===== src/rtl/bcd_entry.sv =====
// ============================================================================
//  Module      : bcd_entry
//  Description : Two-digit BCD keypad entry with a synchronized pushbutton and
//                range check; the result is held until the consumer acknowledges it.
//  Revision    : 1.0  initial release
// ============================================================================
`default_nettype none

module bcd_entry #(
    parameter int MAX_VALUE = 15
) (
    input  logic       clk,
    input  logic       rst,
    input  logic [3:0] digit_in,
    input  logic       enter,
    input  logic       clear,
    input  logic       ack,
    output logic [3:0] value,
    output logic       valid,
    output logic [3:0] tens_dgt,
    output logic [3:0] ones_dgt,
    output logic       error,
    output logic [1:0] state
);

    localparam logic [3:0] c_MAX_TENS = 4'(MAX_VALUE / 10);
    localparam logic [4:0] c_MAX_SUM  = 5'(MAX_VALUE);

    typedef enum logic [1:0] {
        GET_TENS = 2'd0,
        GET_ONES = 2'd1,
        HOLD     = 2'd2
    } state_t;

    state_t     state_q, state_d;
    logic [3:0] value_q, value_d;
    logic [3:0] tens_q, tens_d;
    logic [3:0] ones_q, ones_d;
    logic       valid_q, valid_d;
    logic       error_q, error_d;
    logic       sync1_q, sync1_d;
    logic       sync2_q, sync2_d;
    logic       sync3_q, sync3_d;
    logic       started_q, started_d;
    logic       armed_q, armed_d;

    logic       w_enter_ev;
    logic [4:0] w_sum;

    // armed only after the synchronized button has been seen low since reset,
    // so a button held through reset cannot fire an event on release.
    assign w_enter_ev = sync2_q & ~sync3_q & armed_q;
    assign w_sum      = 5'(tens_q) * 5'd10 + 5'(digit_in);

    always_comb begin
        sync1_d   = enter;
        sync2_d   = sync1_q;
        sync3_d   = sync2_q;
        started_d = 1'b1;
        armed_d   = armed_q | (started_q & ~sync1_q);

        state_d = state_q;
        value_d = value_q;
        tens_d  = tens_q;
        ones_d  = ones_q;
        valid_d = valid_q;
        error_d = error_q;

        if (clear) begin
            state_d = GET_TENS;
            tens_d  = 4'd0;
            ones_d  = 4'd0;
            error_d = 1'b0;
            valid_d = 1'b0;
        end else begin
            case (state_q)
                GET_TENS: begin
                    if (w_enter_ev) begin
                        if (digit_in <= c_MAX_TENS) begin
                            tens_d  = digit_in;
                            ones_d  = 4'd0;
                            error_d = 1'b0;
                            state_d = GET_ONES;
                        end else begin
                            error_d = 1'b1;
                        end
                    end
                end
                GET_ONES: begin
                    if (w_enter_ev) begin
                        if ((digit_in <= 4'd9) && (w_sum <= c_MAX_SUM)) begin
                            ones_d  = digit_in;
                            value_d = w_sum[3:0];
                            valid_d = 1'b1;
                            error_d = 1'b0;
                            state_d = HOLD;
                        end else begin
                            error_d = 1'b1;
                        end
                    end
                end
                HOLD: begin
                    if (ack) begin
                        valid_d = 1'b0;
                        state_d = GET_TENS;
                    end
                end
                default: begin
                    state_d = GET_TENS;
                end
            endcase
        end
    end

    always_ff @(posedge clk) begin
        if (rst) begin
            state_q   <= GET_TENS;
            value_q   <= 4'd0;
            tens_q    <= 4'd0;
            ones_q    <= 4'd0;
            valid_q   <= 1'b0;
            error_q   <= 1'b0;
            sync1_q   <= 1'b0;
            sync2_q   <= 1'b0;
            sync3_q   <= 1'b0;
            started_q <= 1'b0;
            armed_q   <= 1'b0;
        end else begin
            state_q   <= state_d;
            value_q   <= value_d;
            tens_q    <= tens_d;
            ones_q    <= ones_d;
            valid_q   <= valid_d;
            error_q   <= error_d;
            sync1_q   <= sync1_d;
            sync2_q   <= sync2_d;
            sync3_q   <= sync3_d;
            started_q <= started_d;
            armed_q   <= armed_d;
        end
    end

    assign value    = value_q;
    assign valid    = valid_q;
    assign tens_dgt = tens_q;
    assign ones_dgt = ones_q;
    assign error    = error_q;
    assign state    = state_q;

endmodule

`default_nettype wire


===== config.mk =====
export PLATFORM = ihp-sg13g2
export DESIGN_NAME = bcd_entry
export DESIGN_NICKNAME = d
export VERILOG_FILES = /design/src/rtl/bcd_entry.sv
export SDC_FILE = /design/constraint.sdc
export NUM_CORES = 1
export LEC_CHECK = 0
export BUFFER_PORTS_ARGS = -buffer_cell sg13g2_buf_2
export CORE_MARGIN = 30
export CORE_UTILIZATION = 50
export CTS_CLUSTER_DIAMETER = 80
export DETAILED_ROUTE_END_ITERATION = 12
export PLACE_DENSITY = 0.82
export SKIP_LAST_GASP = 1
export SLEW_MARGIN = 20
export SYNTH_ARGS = -nofsm -noshare
export SYNTH_HDL_FRONTEND = slang
export SYNTH_SLANG_ARGS = --single-unit

===== constraint.sdc =====
create_clock -name clk -period 3.5 [get_ports clk]
set_input_delay 0.175 -clock clk [delete_from_list [all_inputs] [get_ports clk]]
set_output_delay 0.175 -clock clk [all_outputs]
set_load 0.02 [all_outputs]

* After elaboration in Yosys (flattened, before gate mapping)
Index checks and enable logic that the tools add are counted.
Storage, ports and cells: flip-flop bits (word level) 21, input bits 9, output and inout bits 16, logic and storage cells 62
Cells by class: add/sub/neg operators 1, multiply operators 1, $lt $le $gt $ge 3, eq/ne operators 7, mux-type cells 21, bitwise logic cells 7, reductions and logical operators 11
Operators with widths (count):
- 2-to-1 mux 4 bit | 4
- 2-to-1 mux 2 bit | 5
- != test 2 bit, second input constant | 5
- AND reduction 5 bit | 2
- 2-to-1 mux 1 bit | 8
- case mux 4 bit (2 select lines) | 1
- AND reduction 4 bit | 2
- case mux 2 bit (3 select lines) | 1
- AND reduction 3 bit | 2
- adder 5 x 4 -> 5 bit | 1
- less-or-equal comparator 5 x 4 -> 1 bit, second input constant | 1
- less-or-equal comparator 4 x 1 -> 1 bit, second input constant | 1
- less-or-equal comparator 4 bit, second input constant | 1
- multiplier 4 x 3 -> 4 bit, second input constant | 1
- case mux 1 bit (2 select lines) | 2
- nonzero test 2 bit | 2
- AND 1 bit | 3
- inverter 1 bit | 3
- == test 2 x 1 -> 1 bit, second input constant | 1
- == test 2 bit, second input constant | 1
- zero test 2 bit | 1
- OR reduction 2 bit | 1
- logical AND 1 bit | 1
- OR 1 bit | 1

* Depth between registers and ports, before layout
Gate-level depths: netlist of the first run.
depth after elaboration 7, depth in mapped cells 6

* Worst setup path after synthesis of the first run
Ideal clock, no wire load.
kind reg-to-reg, start register tens_q[1] (netlist: tens_dgt[1]), end register ones_q[0] (netlist: ones_dgt[0]), setup time 0.122 ns, arrival time 1.058 ns, data required time 3.378 ns, setup slack 2.321 ns, stages on the path, launching flop included 7, path buffers 1, period minus slack after synthesis 1.179 ns, path through dfrbpq_1 xor2_1 xnor2_1 or3_1 mux2_1 buf_4 mux2_1
Between the ends: longest elaborated chain between the ends 6
Ends and longest elaborated chain:
- start: declaration | line 37 | logic [3:0] tens_q, tens_d;
- start signal: assignment | line 131 | tens_q <= tens_d;
- multiplier 4 x 3 -> 4 bit | line 53 | assign w_sum = 5'(tens_q) * 5'd10 + 5'(digit_in);
- adder 5 x 4 -> 5 bit | line 53
- less-or-equal comparator 5 x 4 -> 1 bit | line 91 | if ((digit_in <= 4'd9) && (w_sum <= c_MAX_SUM)) begin
- logical AND 1 bit | line 91
- != test 2 bit (no line)
- AND reduction 5 bit (no line)
- end signal: assignment | line 132 | ones_q <= ones_d;
- end: declaration | line 38 | logic [3:0] ones_q, ones_d;
No other way between the ends. A chain may end at the register's enable or synchronous reset.

* Worst setup path after layout of the first run
start register tens_q[0] (netlist: tens_dgt[0]), end register ones_q[1] (netlist: ones_dgt[1])
The elaborated chain is that of the path after synthesis.

==> impl_metrics.xml, run 1 <==
<?xml version="1.0" encoding="UTF-8"?>
<metrics>
  <group name="logic_synthesis">
    <metric name="yosys.area.top_type_share" unit="%">50.3</metric>
    <metric name="yosysSeqAreaShare" unit="%">50.3</metric>
    <metric name="yosys.cell_types.count" unit="">24</metric>
    <metric name="synth_top_cells_by_area" unit="">dfrbpq_1 50%, mux2_1 8.9%, and2_1 6.2%</metric>
    <metric name="syn_avg_cell_area" unit="sq um">17.6</metric>
    <metric name="count_of_state_elements_after_synthesis" unit="">21</metric>
    <metric name="syn_inst_count" unit="">116</metric>
    <metric name="synth_top_cell_by_area" unit="">dfrbpq_1</metric>
    <metric name="ys_warn_count" unit="">1</metric>
    <metric name="synth.cell_area" unit="sq um">2040</metric>
  </group>
  <group name="global_routing">
    <metric name="number_of_global_route_vias_before_repair" unit="">896</metric>
    <metric name="grt_antenna_before_repair" unit="">0</metric>
    <metric name="track_usage" unit="%">3.63</metric>
    <metric name="grt_start_max_net_pins" unit="">9</metric>
    <metric name="overflow" unit="">0</metric>
    <metric name="grt_pass1_wl" unit="microns">6020</metric>
  </group>
  <group name="sta">
    <metric name="clock_skew_after_layout" unit="ps">6.70</metric>
    <metric name="final_count_of_negative_setup_slack_endpoints" unit="">0</metric>
    <metric name="slew_viol_final" unit="">0</metric>
    <metric name="post-route-period-util" unit="%">36.7</metric>
    <metric name="worst-slew-pin-transition" unit="ps">225</metric>
    <metric name="worst_slew_margin_rel" unit="%">91.0</metric>
    <metric name="hold-worst-slack" unit="ps">124</metric>
    <metric name="fin_crit" unit="ps">1280</metric>
    <metric name="final.setup.tns" unit="ps">0</metric>
    <metric name="rsz0062_at_grt" unit="">false</metric>
    <metric name="fanout_violations" unit="">0</metric>
    <metric name="finalHoldViolCount" unit="">0</metric>
    <metric name="fmax" unit="GHz">0.779</metric>
  </group>
  <group name="cells_and_area">
    <metric name="area_taken_by_multi_input_logic_gates" unit="sq um">963</metric>
    <metric name="area_growth_syn_to_fin" unit="%">19.7</metric>
    <metric name="num-nets-final" unit="">174</metric>
    <metric name="most_common_library_cell_in_the_layout_ignoring_fill_and_taps" unit="">buf_2</metric>
    <metric name="n_antenna_cell" unit="">0</metric>
    <metric name="commonest_cells_after_routing_fill_and_taps_aside" unit="">29 x buf_2, 21 x dfrbpq_1, 21 x tiehi, 14 x and2_1, 11 x nor2b_1</metric>
    <metric name="share_of_post_route_cells_with_drive_strength_above_1" unit="%">18.7</metric>
    <metric name="area.sequential" unit="sq um">1030</metric>
    <metric name="number_of_fillers_in_the_final_layout" unit="">221</metric>
    <metric name="finalNonFillerCells" unit="">166</metric>
  </group>
  <group name="pwr">
    <metric name="cellLeakagePower" unit="nW">92.4</metric>
    <metric name="cellPowerDensity" unit="nW/um^2">175</metric>
    <metric name="vdd_ir_drop_max" unit="mV">1.35</metric>
  </group>
  <group name="floorplanning">
    <metric name="floorplan.die_area" unit="sq um">15400</metric>
    <metric name="floorplan.io_pins" unit="">25</metric>
    <metric name="die_height" unit="microns">124</metric>
    <metric name="coreArea" unit="sq um">3830</metric>
    <metric name="floorplan.tapcells" unit="">0</metric>
    <metric name="start_util" unit="%">53.4</metric>
    <metric name="die_x" unit="microns">124</metric>
    <metric name="num_rows" unit="">16</metric>
  </group>
  <group name="clocking">
    <metric name="root_buffer" unit="">buf_2</metric>
    <metric name="cts-htree-levels" unit="">2</metric>
    <metric name="cts-root-to-sink-buffers" unit="">2</metric>
    <metric name="clock_latency" unit="ps">200</metric>
    <metric name="cts.clk_slew.worst_paths" unit="ps">70</metric>
    <metric name="post_cts.resized_instances" unit="">0</metric>
    <metric name="cts_sinks" unit="">21</metric>
    <metric name="tritoncts_clock_tree" unit="">done</metric>
    <metric name="cts_hold_buf" unit="">0</metric>
    <metric name="post_cts_setup_repair_bufs" unit="">0</metric>
    <metric name="tritoncts_buffers" unit="">5</metric>
  </group>
  <group name="setup_path">
    <metric name="critPathRequiredTime" unit="ps">3590</metric>
    <metric name="stage_delay_of_the_slowest_cell_on_the_critical_path" unit="ps">300</metric>
    <metric name="critical_path.cell_chain" unit="">nand2_1 &gt; xnor2_1 &gt; or3_1 &gt; mux2_1 &gt; mux2_1</metric>
    <metric name="crit_path_max_fanout" unit="">8</metric>
    <metric name="crit_arrival" unit="ps">1370</metric>
    <metric name="worstSetupEndpointType" unit="">flop</metric>
    <metric name="critical_path_class" unit="">flop to flop</metric>
    <metric name="cp.buffers_inverters" unit="">0</metric>
    <metric name="critical-path-top-cell-by-count" unit="">mux2_1</metric>
    <metric name="crit_path_start_kind" unit="">flop</metric>
    <metric name="critical_path.top_delay_family" unit="">multiplexers</metric>
    <metric name="critical-path-slowest-cell" unit="">dfrbpq_1</metric>
  </group>
  <group name="placement">
    <metric name="finalWeightedCongestion" unit="">0.501</metric>
    <metric name="placedCellCount" unit="">158</metric>
    <metric name="buffer_ports.inserted" unit="">24</metric>
  </group>
  <group name="routing">
    <metric name="metal4_wirelength" unit="microns">84</metric>
    <metric name="number_of_nets_with_antenna_violations_after_detailed_routing" unit="">0</metric>
    <metric name="via_count" unit="">882</metric>
    <metric name="via_per_inst" unit="">5.31</metric>
    <metric name="detailedRoute.firstIterationViolations" unit="">65</metric>
    <metric name="routedLengthmetal2" unit="microns">2210</metric>
    <metric name="metal3WireLength" unit="microns">1630</metric>
    <metric name="wire_per_inst" unit="microns">23.6</metric>
    <metric name="routed_wl" unit="microns">3920</metric>
    <metric name="drt_pre_antenna_iters" unit="">4</metric>
    <metric name="drc_errors" unit="">0</metric>
  </group>
  <group name="outcome">
    <metric name="result_of_the_run" unit="">finished clean</metric>
  </group>
  <group name="run">
    <metric name="max_cap_viol_count" unit="">0</metric>
  </group>
  <group name="hold_path">
    <metric name="holdCritPathClass" unit="">primary input to flop</metric>
  </group>
</metrics>
[state kept, by name, summed over array words and instances (netlist names), 2 cells and up]
signal    count
state         2
tens_dgt      4
ones_dgt      4
value         4
[routing by layer]
layer   track usage (%)  up-vias  share of wire [%]
Metal5                0        -                  0
Metal4                0        0                2.1
Metal3             5.32       16                 41
Metal2             9.69      389                 56
Metal1                -      477                  -
[synthesized netlist by cell type]
cell       n
o21ai_1    5
nand3_1    2
a21o_1     1
dfrbpq_1  21
buf_4      1
xnor2_1    5
or3_2      1
mux2_1    10
buf_1      2
tiehi      1
and2_1    14
inv_1      3
nor2_1    10
or2_1      1
xor2_1     4
or4_1      3
nand4_1    1
nor2b_1   11
nand2_1    5
a21oi_1    6
nand3b_1   1
nand2b_1   4
mux2_2     1
or3_1      3
[logic make-up after synthesis]
kind of cell / synth area share (%)
simple gates: 25.4
flops: 50.3
mux: 9.85
buf+inv: 2.22
other cells: 0.355
compound gates: 5.50
xor+xnor: 6.39
[layout make-up]
type	instances	area share, %
sequential	21	42.0
inverter	3	0.667
clock buffer	5	1.85
tie	21	6.23
timing repair buffer	25	9.19
clock inverter	3	0.667
multi-input combinational	88	39.4
[report_power, final]
| group | internal [mW] | total, mW | switching [mW] |
|---|---|---|---|
| clock network | 0.0311 | 0.0838 | 0.0526 |
| registers | 0.324 | 0.325 | 0.000923 |
| logic | 0.00698 | 0.0189 | 0.0119 |
[through the flow]
stage	power (mW)	util, %	area, sq um	worst slack (ps)
final	0.428	63.9	2450	2220
after global routing	0.441	63.9	2450	2100
after CTS	0.430	63.9	2450	2210
after detailed placement	0.350	62.3	2390	2200
after global placement	0.349	62.3	2390	2210
after floorplan	0.342	-	2190	2320
[final timing paths]
check	startpoint	end	slack, ps	cells past startpoint
worst max register to register	tens_dgt[0]$_SDFFE_PP0P_	ones_dgt[1]$_SDFFE_PP0P_	2220	5
worst min register to register	sync1_q$_SDFF_PP0_	sync2_q$_SDFF_PP0_	280	2
worst max-delay path	tens_dgt[0]$_SDFFE_PP0P_	ones_dgt[1]$_SDFFE_PP0P_	2220	5
worst min-delay path	enter	sync1_q$_SDFF_PP0_	120	2
Power figures use the tool's default switching activity.
==> run 2: changes to the inputs <==
CORE_UTILIZATION = 49   (was 50)
PLACE_DENSITY = 0.83   (was 0.82)
clock period = 1.1 ns   (was 3.5 ns; I/O delays follow)
==> run 2 against run 1 <==
  * Register-to-register slack worse by 2300 ps
  * Design area is 13% higher
  * The run now ends with negative setup slack unresolved
  * Combinational power grew to 4.0 times the previous value
  * Clock skew is 2.3 ps lower
  * Largest cell class unchanged
  * Setup slack worse by 2300 ps
==> impl_metrics.xml, run 2 (same netlist as run 1, synthesis figures left out) <==
<?xml version="1.0" encoding="UTF-8"?>
<metrics>
  <group name="cells_and_area">
    <metric name="n_antenna_cell" unit="">0</metric>
    <metric name="area_growth_syn_to_fin" unit="%">35.4</metric>
    <metric name="commonest_cells_after_routing_fill_and_taps_aside" unit="">37 x buf_1, 29 x buf_2, 21 x tiehi, 17 x dfrbpq_1, 13 x and2_1</metric>
    <metric name="most_common_library_cell_in_the_layout_ignoring_fill_and_taps" unit="">buf_1</metric>
    <metric name="share_of_post_route_cells_with_drive_strength_above_1" unit="%">21.7</metric>
    <metric name="finalNonFillerCells" unit="">203</metric>
    <metric name="num-nets-final" unit="">211</metric>
    <metric name="final_design_area_no_fill" unit="sq um">2770</metric>
  </group>
  <group name="sta">
    <metric name="fanout_violations" unit="">0</metric>
    <metric name="fmax" unit="GHz">0.858</metric>
    <metric name="worst-slew-pin-transition" unit="ps">208</metric>
    <metric name="slew_viol_final" unit="">0</metric>
    <metric name="clock_skew_after_layout" unit="ps">4.41</metric>
    <metric name="postLayoutSetupSlackWorst" unit="ps">-65.6</metric>
    <metric name="final_count_of_negative_setup_slack_endpoints" unit="">11</metric>
    <metric name="post-route-period-util" unit="%">106</metric>
    <metric name="worst_slew_margin_rel" unit="%">91.7</metric>
    <metric name="fin_crit" unit="ps">1170</metric>
    <metric name="hold-worst-slack" unit="ps">13.9</metric>
    <metric name="finalHoldViolCount" unit="">0</metric>
    <metric name="rsz0062_at_grt" unit="">true</metric>
  </group>
  <group name="pwr">
    <metric name="vdd_ir_drop_max" unit="mV">4.54</metric>
    <metric name="fin_total_pwr" unit="mW">1.37</metric>
    <metric name="cellPowerDensity" unit="nW/um^2">495</metric>
    <metric name="cellLeakagePower" unit="nW">96.9</metric>
  </group>
  <group name="floorplanning">
    <metric name="die_x" unit="microns">125</metric>
    <metric name="num_rows" unit="">17</metric>
    <metric name="floorplan.io_pins" unit="">25</metric>
    <metric name="floorplan.die_area" unit="sq um">15500</metric>
    <metric name="floorplan.tapcells" unit="">0</metric>
    <metric name="coreArea" unit="sq um">4130</metric>
    <metric name="die_height" unit="microns">125</metric>
    <metric name="start_util" unit="%">49.5</metric>
  </group>
  <group name="routing">
    <metric name="drc_errors" unit="">0</metric>
    <metric name="drt_pre_antenna_iters" unit="">4</metric>
    <metric name="number_of_nets_with_antenna_violations_after_detailed_routing" unit="">0</metric>
    <metric name="wire_per_inst" unit="microns">20.8</metric>
    <metric name="routed_wl" unit="microns">4220</metric>
    <metric name="via_count" unit="">1017</metric>
    <metric name="via_per_inst" unit="">5.01</metric>
    <metric name="detailedRoute.firstIterationViolations" unit="">70</metric>
  </group>
  <group name="placement">
    <metric name="finalWeightedCongestion" unit="">0.493</metric>
    <metric name="placed_area" unit="sq um">2560</metric>
    <metric name="placedCellCount" unit="">181</metric>
    <metric name="buffer_ports.inserted" unit="">24</metric>
    <metric name="detailed_place_hpwl" unit="microns">3530</metric>
    <metric name="post-place-ws" unit="ps">-104</metric>
  </group>
  <group name="global_routing">
    <metric name="grt_start_max_net_pins" unit="">9</metric>
    <metric name="track_usage" unit="%">3.79</metric>
    <metric name="grt_pass1_wl" unit="microns">6500</metric>
    <metric name="grt_antenna_before_repair" unit="">0</metric>
    <metric name="number_of_global_route_vias_before_repair" unit="">1031</metric>
    <metric name="overflow" unit="">0</metric>
  </group>
  <group name="hold_path">
    <metric name="holdCritPathClass" unit="">primary input to flop</metric>
  </group>
  <group name="run">
    <metric name="max_cap_viol_count" unit="">0</metric>
  </group>
  <group name="setup_path">
    <metric name="critical_path_class" unit="">flop to flop</metric>
    <metric name="stage_delay_of_the_slowest_cell_on_the_critical_path" unit="ps">230</metric>
    <metric name="crit_path_max_fanout" unit="">4</metric>
    <metric name="worstSetupEndpointType" unit="">flop</metric>
    <metric name="critPathRequiredTime" unit="ps">1180</metric>
    <metric name="critical_path.cell_chain" unit="">nor2b_2 &gt; nand4_1 &gt; or4_1 &gt; mux2_2 &gt; mux2_1</metric>
    <metric name="critical-path-slowest-cell" unit="">or4_1</metric>
    <metric name="crit_path_start_kind" unit="">flop</metric>
    <metric name="critical_path.top_delay_family" unit="">simple AND/OR/NAND/NOR gates</metric>
    <metric name="crit_arrival" unit="ps">1250</metric>
    <metric name="cp.buffers_inverters" unit="">0</metric>
  </group>
  <group name="clocking">
    <metric name="tritoncts_buffers" unit="">5</metric>
    <metric name="root_buffer" unit="">buf_2</metric>
    <metric name="cts.clk_slew.worst_paths" unit="ps">60</metric>
    <metric name="clock_latency" unit="ps">190</metric>
    <metric name="cts_hold_buf" unit="">0</metric>
    <metric name="cts_sinks" unit="">21</metric>
    <metric name="cts-root-to-sink-buffers" unit="">2</metric>
    <metric name="tritoncts_clock_tree" unit="">done</metric>
    <metric name="cts-htree-levels" unit="">2</metric>
  </group>
  <group name="outcome">
    <metric name="result_of_the_run" unit="">complete, but fails checks</metric>
    <metric name="violations" unit="">negative setup slack</metric>
  </group>
</metrics>
run 2: cell types whose count changed in the layout (fill, tap and decap cells not counted), sizes merged:
cell	change
buf	+37
run 2: repair_timing:
item                                    CTS  global route
endpoints found under the setup margin   11            16
pin swaps                                 5             2
setup buffers                            11             3
gates resized for setup                   3             7
run 2: path summary, 6_finish.rpt:
kind	start	end	cells after the start	slack [ps]
worst max-delay path	armed_q$_SDFF_PP0_	value[0]$_SDFFE_PP0P_	5	-70
worst min-delay path	enter	sync1_q$_SDFF_PP0_	2	10
worst max register to register	armed_q$_SDFF_PP0_	value[0]$_SDFFE_PP0P_	5	-70
worst min register to register	sync1_q$_SDFF_PP0_	sync2_q$_SDFF_PP0_	2	280
run 2: cell type report:
cell class,instances,area [sq um]
fillers,219,1360
inverters,3,18.1
repair buffers,62,510
multi-input cells,88,991
clock inverters,3,16.3
flip-flops and latches,21,1040
tie cells,21,152
clock buffers,5,45.4
run 2: metrics by stage:
step	utilization [%]	setup TNS (ps)
4_1_cts	65.5	-480
3_3_place_gp	61.9	-211
5_1_grt	67.0	-1280
6_report	67.0	-590
2_1_floorplan	-	-84.4
3_5_place_dp	61.9	-934
run 2: power by group:
group / switching (mW) / internal, mW
Sequential: 0.00275 / 1.03
Combinational: 0.0423 / 0.0342
Clock: 0.158 / 0.0989
Total: 0.203 / 1.17
run 2: routing by layer:
layer | vias up | wire length (microns) | share of wire [%] | global-route usage (%)
Metal1 | 553 | - | - | -
Metal2 | 431 | 2360 | 56 | 10.3
Metal3 | 33 | 1680 | 40 | 5.44
Metal4 | 0 | 167 | 4.0 | 0
Metal5 | - | 0 | 0 | 0
==> run 3: changes to the inputs <==
CELL_PAD_IN_SITES_DETAIL_PLACEMENT = 0   (was default)
CELL_PAD_IN_SITES_GLOBAL_PLACEMENT = 1   (was default)
CORE_UTILIZATION = 39   (was 49)
HOLD_SLACK_MARGIN = 0.05   (was default)
==> run 3 against run 2 <==
  * The flow still finishes with violations (negative setup slack)
  * Final cell count decreased by 4.4%
  * Setup slack got worse by 2.8 ps
  * Sequential power about the same
  * Fmax decreased by 0.24%
  * Critical endpoint is now value[3]$_SDFFE_PP0P_
==> impl_metrics.xml, run 3 (same netlist as run 1, synthesis figures left out) <==
<?xml version="1.0" encoding="UTF-8"?>
<metrics>
  <group name="outcome">
    <metric name="result_of_the_run" unit="">complete, but fails checks</metric>
    <metric name="violations" unit="">negative setup slack</metric>
  </group>
  <group name="cells_and_area">
    <metric name="commonest_cells_after_routing_fill_and_taps_aside" unit="">27 x buf_2, 25 x buf_1, 21 x tiehi, 16 x dfrbpq_1, 14 x and2_1</metric>
    <metric name="num-nets-final" unit="">202</metric>
    <metric name="area_taken_by_multi_input_logic_gates" unit="sq um">971</metric>
    <metric name="area.sequential" unit="sq um">1040</metric>
    <metric name="number_of_fillers_in_the_final_layout" unit="">318</metric>
    <metric name="finalNonFillerCells" unit="">194</metric>
    <metric name="most_common_library_cell_in_the_layout_ignoring_fill_and_taps" unit="">buf_2</metric>
    <metric name="n_antenna_cell" unit="">0</metric>
    <metric name="final_core_util" unit="%">52.4</metric>
    <metric name="area_growth_syn_to_fin" unit="%">32.5</metric>
    <metric name="share_of_post_route_cells_with_drive_strength_above_1" unit="%">21.1</metric>
  </group>
  <group name="sta">
    <metric name="final.setup.tns" unit="ps">-308</metric>
    <metric name="fmax" unit="GHz">0.856</metric>
    <metric name="clock_skew_after_layout" unit="ps">3.21</metric>
    <metric name="final_count_of_negative_setup_slack_endpoints" unit="">11</metric>
    <metric name="worst-slew-pin-transition" unit="ps">181</metric>
    <metric name="finalHoldViolCount" unit="">0</metric>
    <metric name="hold-worst-slack" unit="ps">89.6</metric>
    <metric name="fanout_violations" unit="">0</metric>
    <metric name="post-route-period-util" unit="%">106</metric>
    <metric name="rsz0062_at_grt" unit="">true</metric>
    <metric name="worst_slew_margin_rel" unit="%">92.8</metric>
    <metric name="postLayoutSetupSlackWorst" unit="ps">-68.4</metric>
    <metric name="slew_viol_final" unit="">0</metric>
    <metric name="fin_crit" unit="ps">1170</metric>
  </group>
  <group name="routing">
    <metric name="routedLengthmetal2" unit="microns">2290</metric>
    <metric name="via_count" unit="">957</metric>
    <metric name="number_of_nets_with_antenna_violations_after_detailed_routing" unit="">0</metric>
    <metric name="drt_pre_antenna_iters" unit="">4</metric>
    <metric name="metal4_wirelength" unit="microns">93</metric>
    <metric name="wire_per_inst" unit="microns">20.9</metric>
    <metric name="detailedRoute.firstIterationViolations" unit="">45</metric>
    <metric name="metal3WireLength" unit="microns">1660</metric>
    <metric name="drc_errors" unit="">0</metric>
    <metric name="routed_wl" unit="microns">4050</metric>
    <metric name="via_per_inst" unit="">4.93</metric>
  </group>
  <group name="setup_path">
    <metric name="critical-path-slowest-cell" unit="">or4_1</metric>
    <metric name="number_of_cell_instances_on_the_worst_register_to_register_path" unit="">5</metric>
    <metric name="stage_delay_of_the_slowest_cell_on_the_critical_path" unit="ps">250</metric>
    <metric name="critical_path_class" unit="">flop to flop</metric>
    <metric name="crit_arrival" unit="ps">1240</metric>
    <metric name="critical_path.cell_chain" unit="">nor2b_1 &gt; nand4_1 &gt; or4_1 &gt; mux2_2 &gt; mux2_1</metric>
    <metric name="r2r_start" unit="">armed_q$_SDFF_PP0_</metric>
    <metric name="critPathRequiredTime" unit="ps">1170</metric>
    <metric name="crit_path_start_kind" unit="">flop</metric>
    <metric name="worstReg2RegEnd" unit="">value[3]$_SDFFE_PP0P_</metric>
    <metric name="regToRegSetupSlack" unit="ps">-70</metric>
    <metric name="crit_path_max_fanout" unit="">4</metric>
    <metric name="worstSetupStartpoint" unit="">armed_q$_SDFF_PP0_</metric>
    <metric name="worstSetupEndpointType" unit="">flop</metric>
  </group>
  <group name="clocking">
    <metric name="tritoncts_clock_tree" unit="">done</metric>
    <metric name="cts_sinks" unit="">21</metric>
    <metric name="cts.clk_slew.worst_paths" unit="ps">40</metric>
    <metric name="tritoncts_buffers" unit="">5</metric>
    <metric name="root_buffer" unit="">buf_4</metric>
    <metric name="cts-root-to-sink-buffers" unit="">2</metric>
    <metric name="cts-htree-levels" unit="">2</metric>
    <metric name="clock_latency" unit="ps">180</metric>
  </group>
  <group name="pwr">
    <metric name="vdd_ir_drop_max" unit="mV">4.10</metric>
    <metric name="fin_total_pwr" unit="mW">1.45</metric>
    <metric name="cellPowerDensity" unit="nW/um^2">536</metric>
    <metric name="cellLeakagePower" unit="nW">163</metric>
  </group>
  <group name="floorplanning">
    <metric name="start_util" unit="%">39.5</metric>
    <metric name="coreArea" unit="sq um">5170</metric>
    <metric name="floorplan.tapcells" unit="">0</metric>
    <metric name="floorplan.io_pins" unit="">25</metric>
    <metric name="floorplan.die_area" unit="sq um">17500</metric>
    <metric name="die_height" unit="microns">132</metric>
    <metric name="num_rows" unit="">19</metric>
    <metric name="die_x" unit="microns">132</metric>
  </group>
  <group name="global_routing">
    <metric name="grt_antenna_before_repair" unit="">0</metric>
    <metric name="overflow" unit="">0</metric>
    <metric name="grt_start_max_net_pins" unit="">9</metric>
    <metric name="grt_pass1_wl" unit="microns">6370</metric>
    <metric name="number_of_global_route_vias_before_repair" unit="">998</metric>
    <metric name="track_usage" unit="%">3.37</metric>
    <metric name="grt.metal2_usage" unit="%">8.79</metric>
    <metric name="grt.metal3_usage" unit="%">5.13</metric>
    <metric name="busiest_grt_layer" unit="">Metal2</metric>
    <metric name="metal4_layer_usage_reported_by_global_route" unit="%">0</metric>
  </group>
  <group name="placement">
    <metric name="buffer_ports.inserted" unit="">24</metric>
    <metric name="placedCellCount" unit="">180</metric>
    <metric name="finalWeightedCongestion" unit="">0.489</metric>
    <metric name="detailed_place_hpwl" unit="microns">3350</metric>
  </group>
  <group name="run">
    <metric name="max_cap_viol_count" unit="">0</metric>
  </group>
  <group name="hold_path">
    <metric name="min_to" unit="">state[1]$_SDFFE_PP0P_</metric>
    <metric name="holdCritStartpoint" unit="">ack</metric>
    <metric name="holdCritPathClass" unit="">primary input to flop</metric>
    <metric name="hold_depth" unit="">3</metric>
  </group>
</metrics>
[run 3: changes by cell type in the layout (fill, tap and decap cells not counted), sizes merged]
cell / previous run / this run
buf: 67 / 57
dlygate4sd3: 0 / 1
[run 3: worst max-delay path by stage]
stage	slack, ps	endpoint
global placement	-50	ones_dgt[2]$_SDFFE_PP0P_
detailed placement	-110	value[3]$_SDFFE_PP0P_
floorplan	-10	ones_dgt[0]$_SDFFE_PP0P_
global route	-120	value[3]$_SDFFE_PP0P_
CTS	-60	value[3]$_SDFFE_PP0P_
finish	-70	value[3]$_SDFFE_PP0P_
[run 3: layout make-up]
type,count,share of cell area [%]
Clock buffer,5,2.68
Clock inverter,3,0.603
Sequential cell,21,38.3
Inverter,3,0.603
Tie cell,21,5.63
Multi-Input combinational cell,88,35.8
Timing Repair Buffer,53,16.3
[run 3: power by group]
group	switching, mW	internal, mW	total (mW)
combinational	0.0401	0.0295	0.0697
clock	0.163	0.175	0.338
sequential	0.00273	1.04	1.04
total	0.206	1.25	1.45
[run 3: timing repair]
action / CTS / global route
setup endpoints to repair: 11 / 11
cloned: 0 / 0
pin swaps: 3 / 1
setup buffers: 3 / 2
hold buffers: 1 / 0
endpoints found under the hold margin: 1 / 0
gates resized for setup: 1 / 4
[run 3: worst max-delay path, delay by kind of cell (launching register included)]
kind / cells / cell delay (ps)
muxes: 2 / 330
and+or+nand+nor: 3 / 530
DFF: 1 / 190
[run 3: stage by stage]
step                      worst slack (ps)  area [sq um]
after global routing                  -124          2710
after global placement               -52.3          2550
final                                -68.4          2710
after detailed placement              -110          2550
after CTS                            -58.8          2680
after floorplan                      -12.4          2200
[run 3: layer usage]
metal	up-vias	part of all wire [%]
Metal1	536	-
Metal2	404	57
Metal3	17	41
Metal4	0	2.3
Metal5	-	0
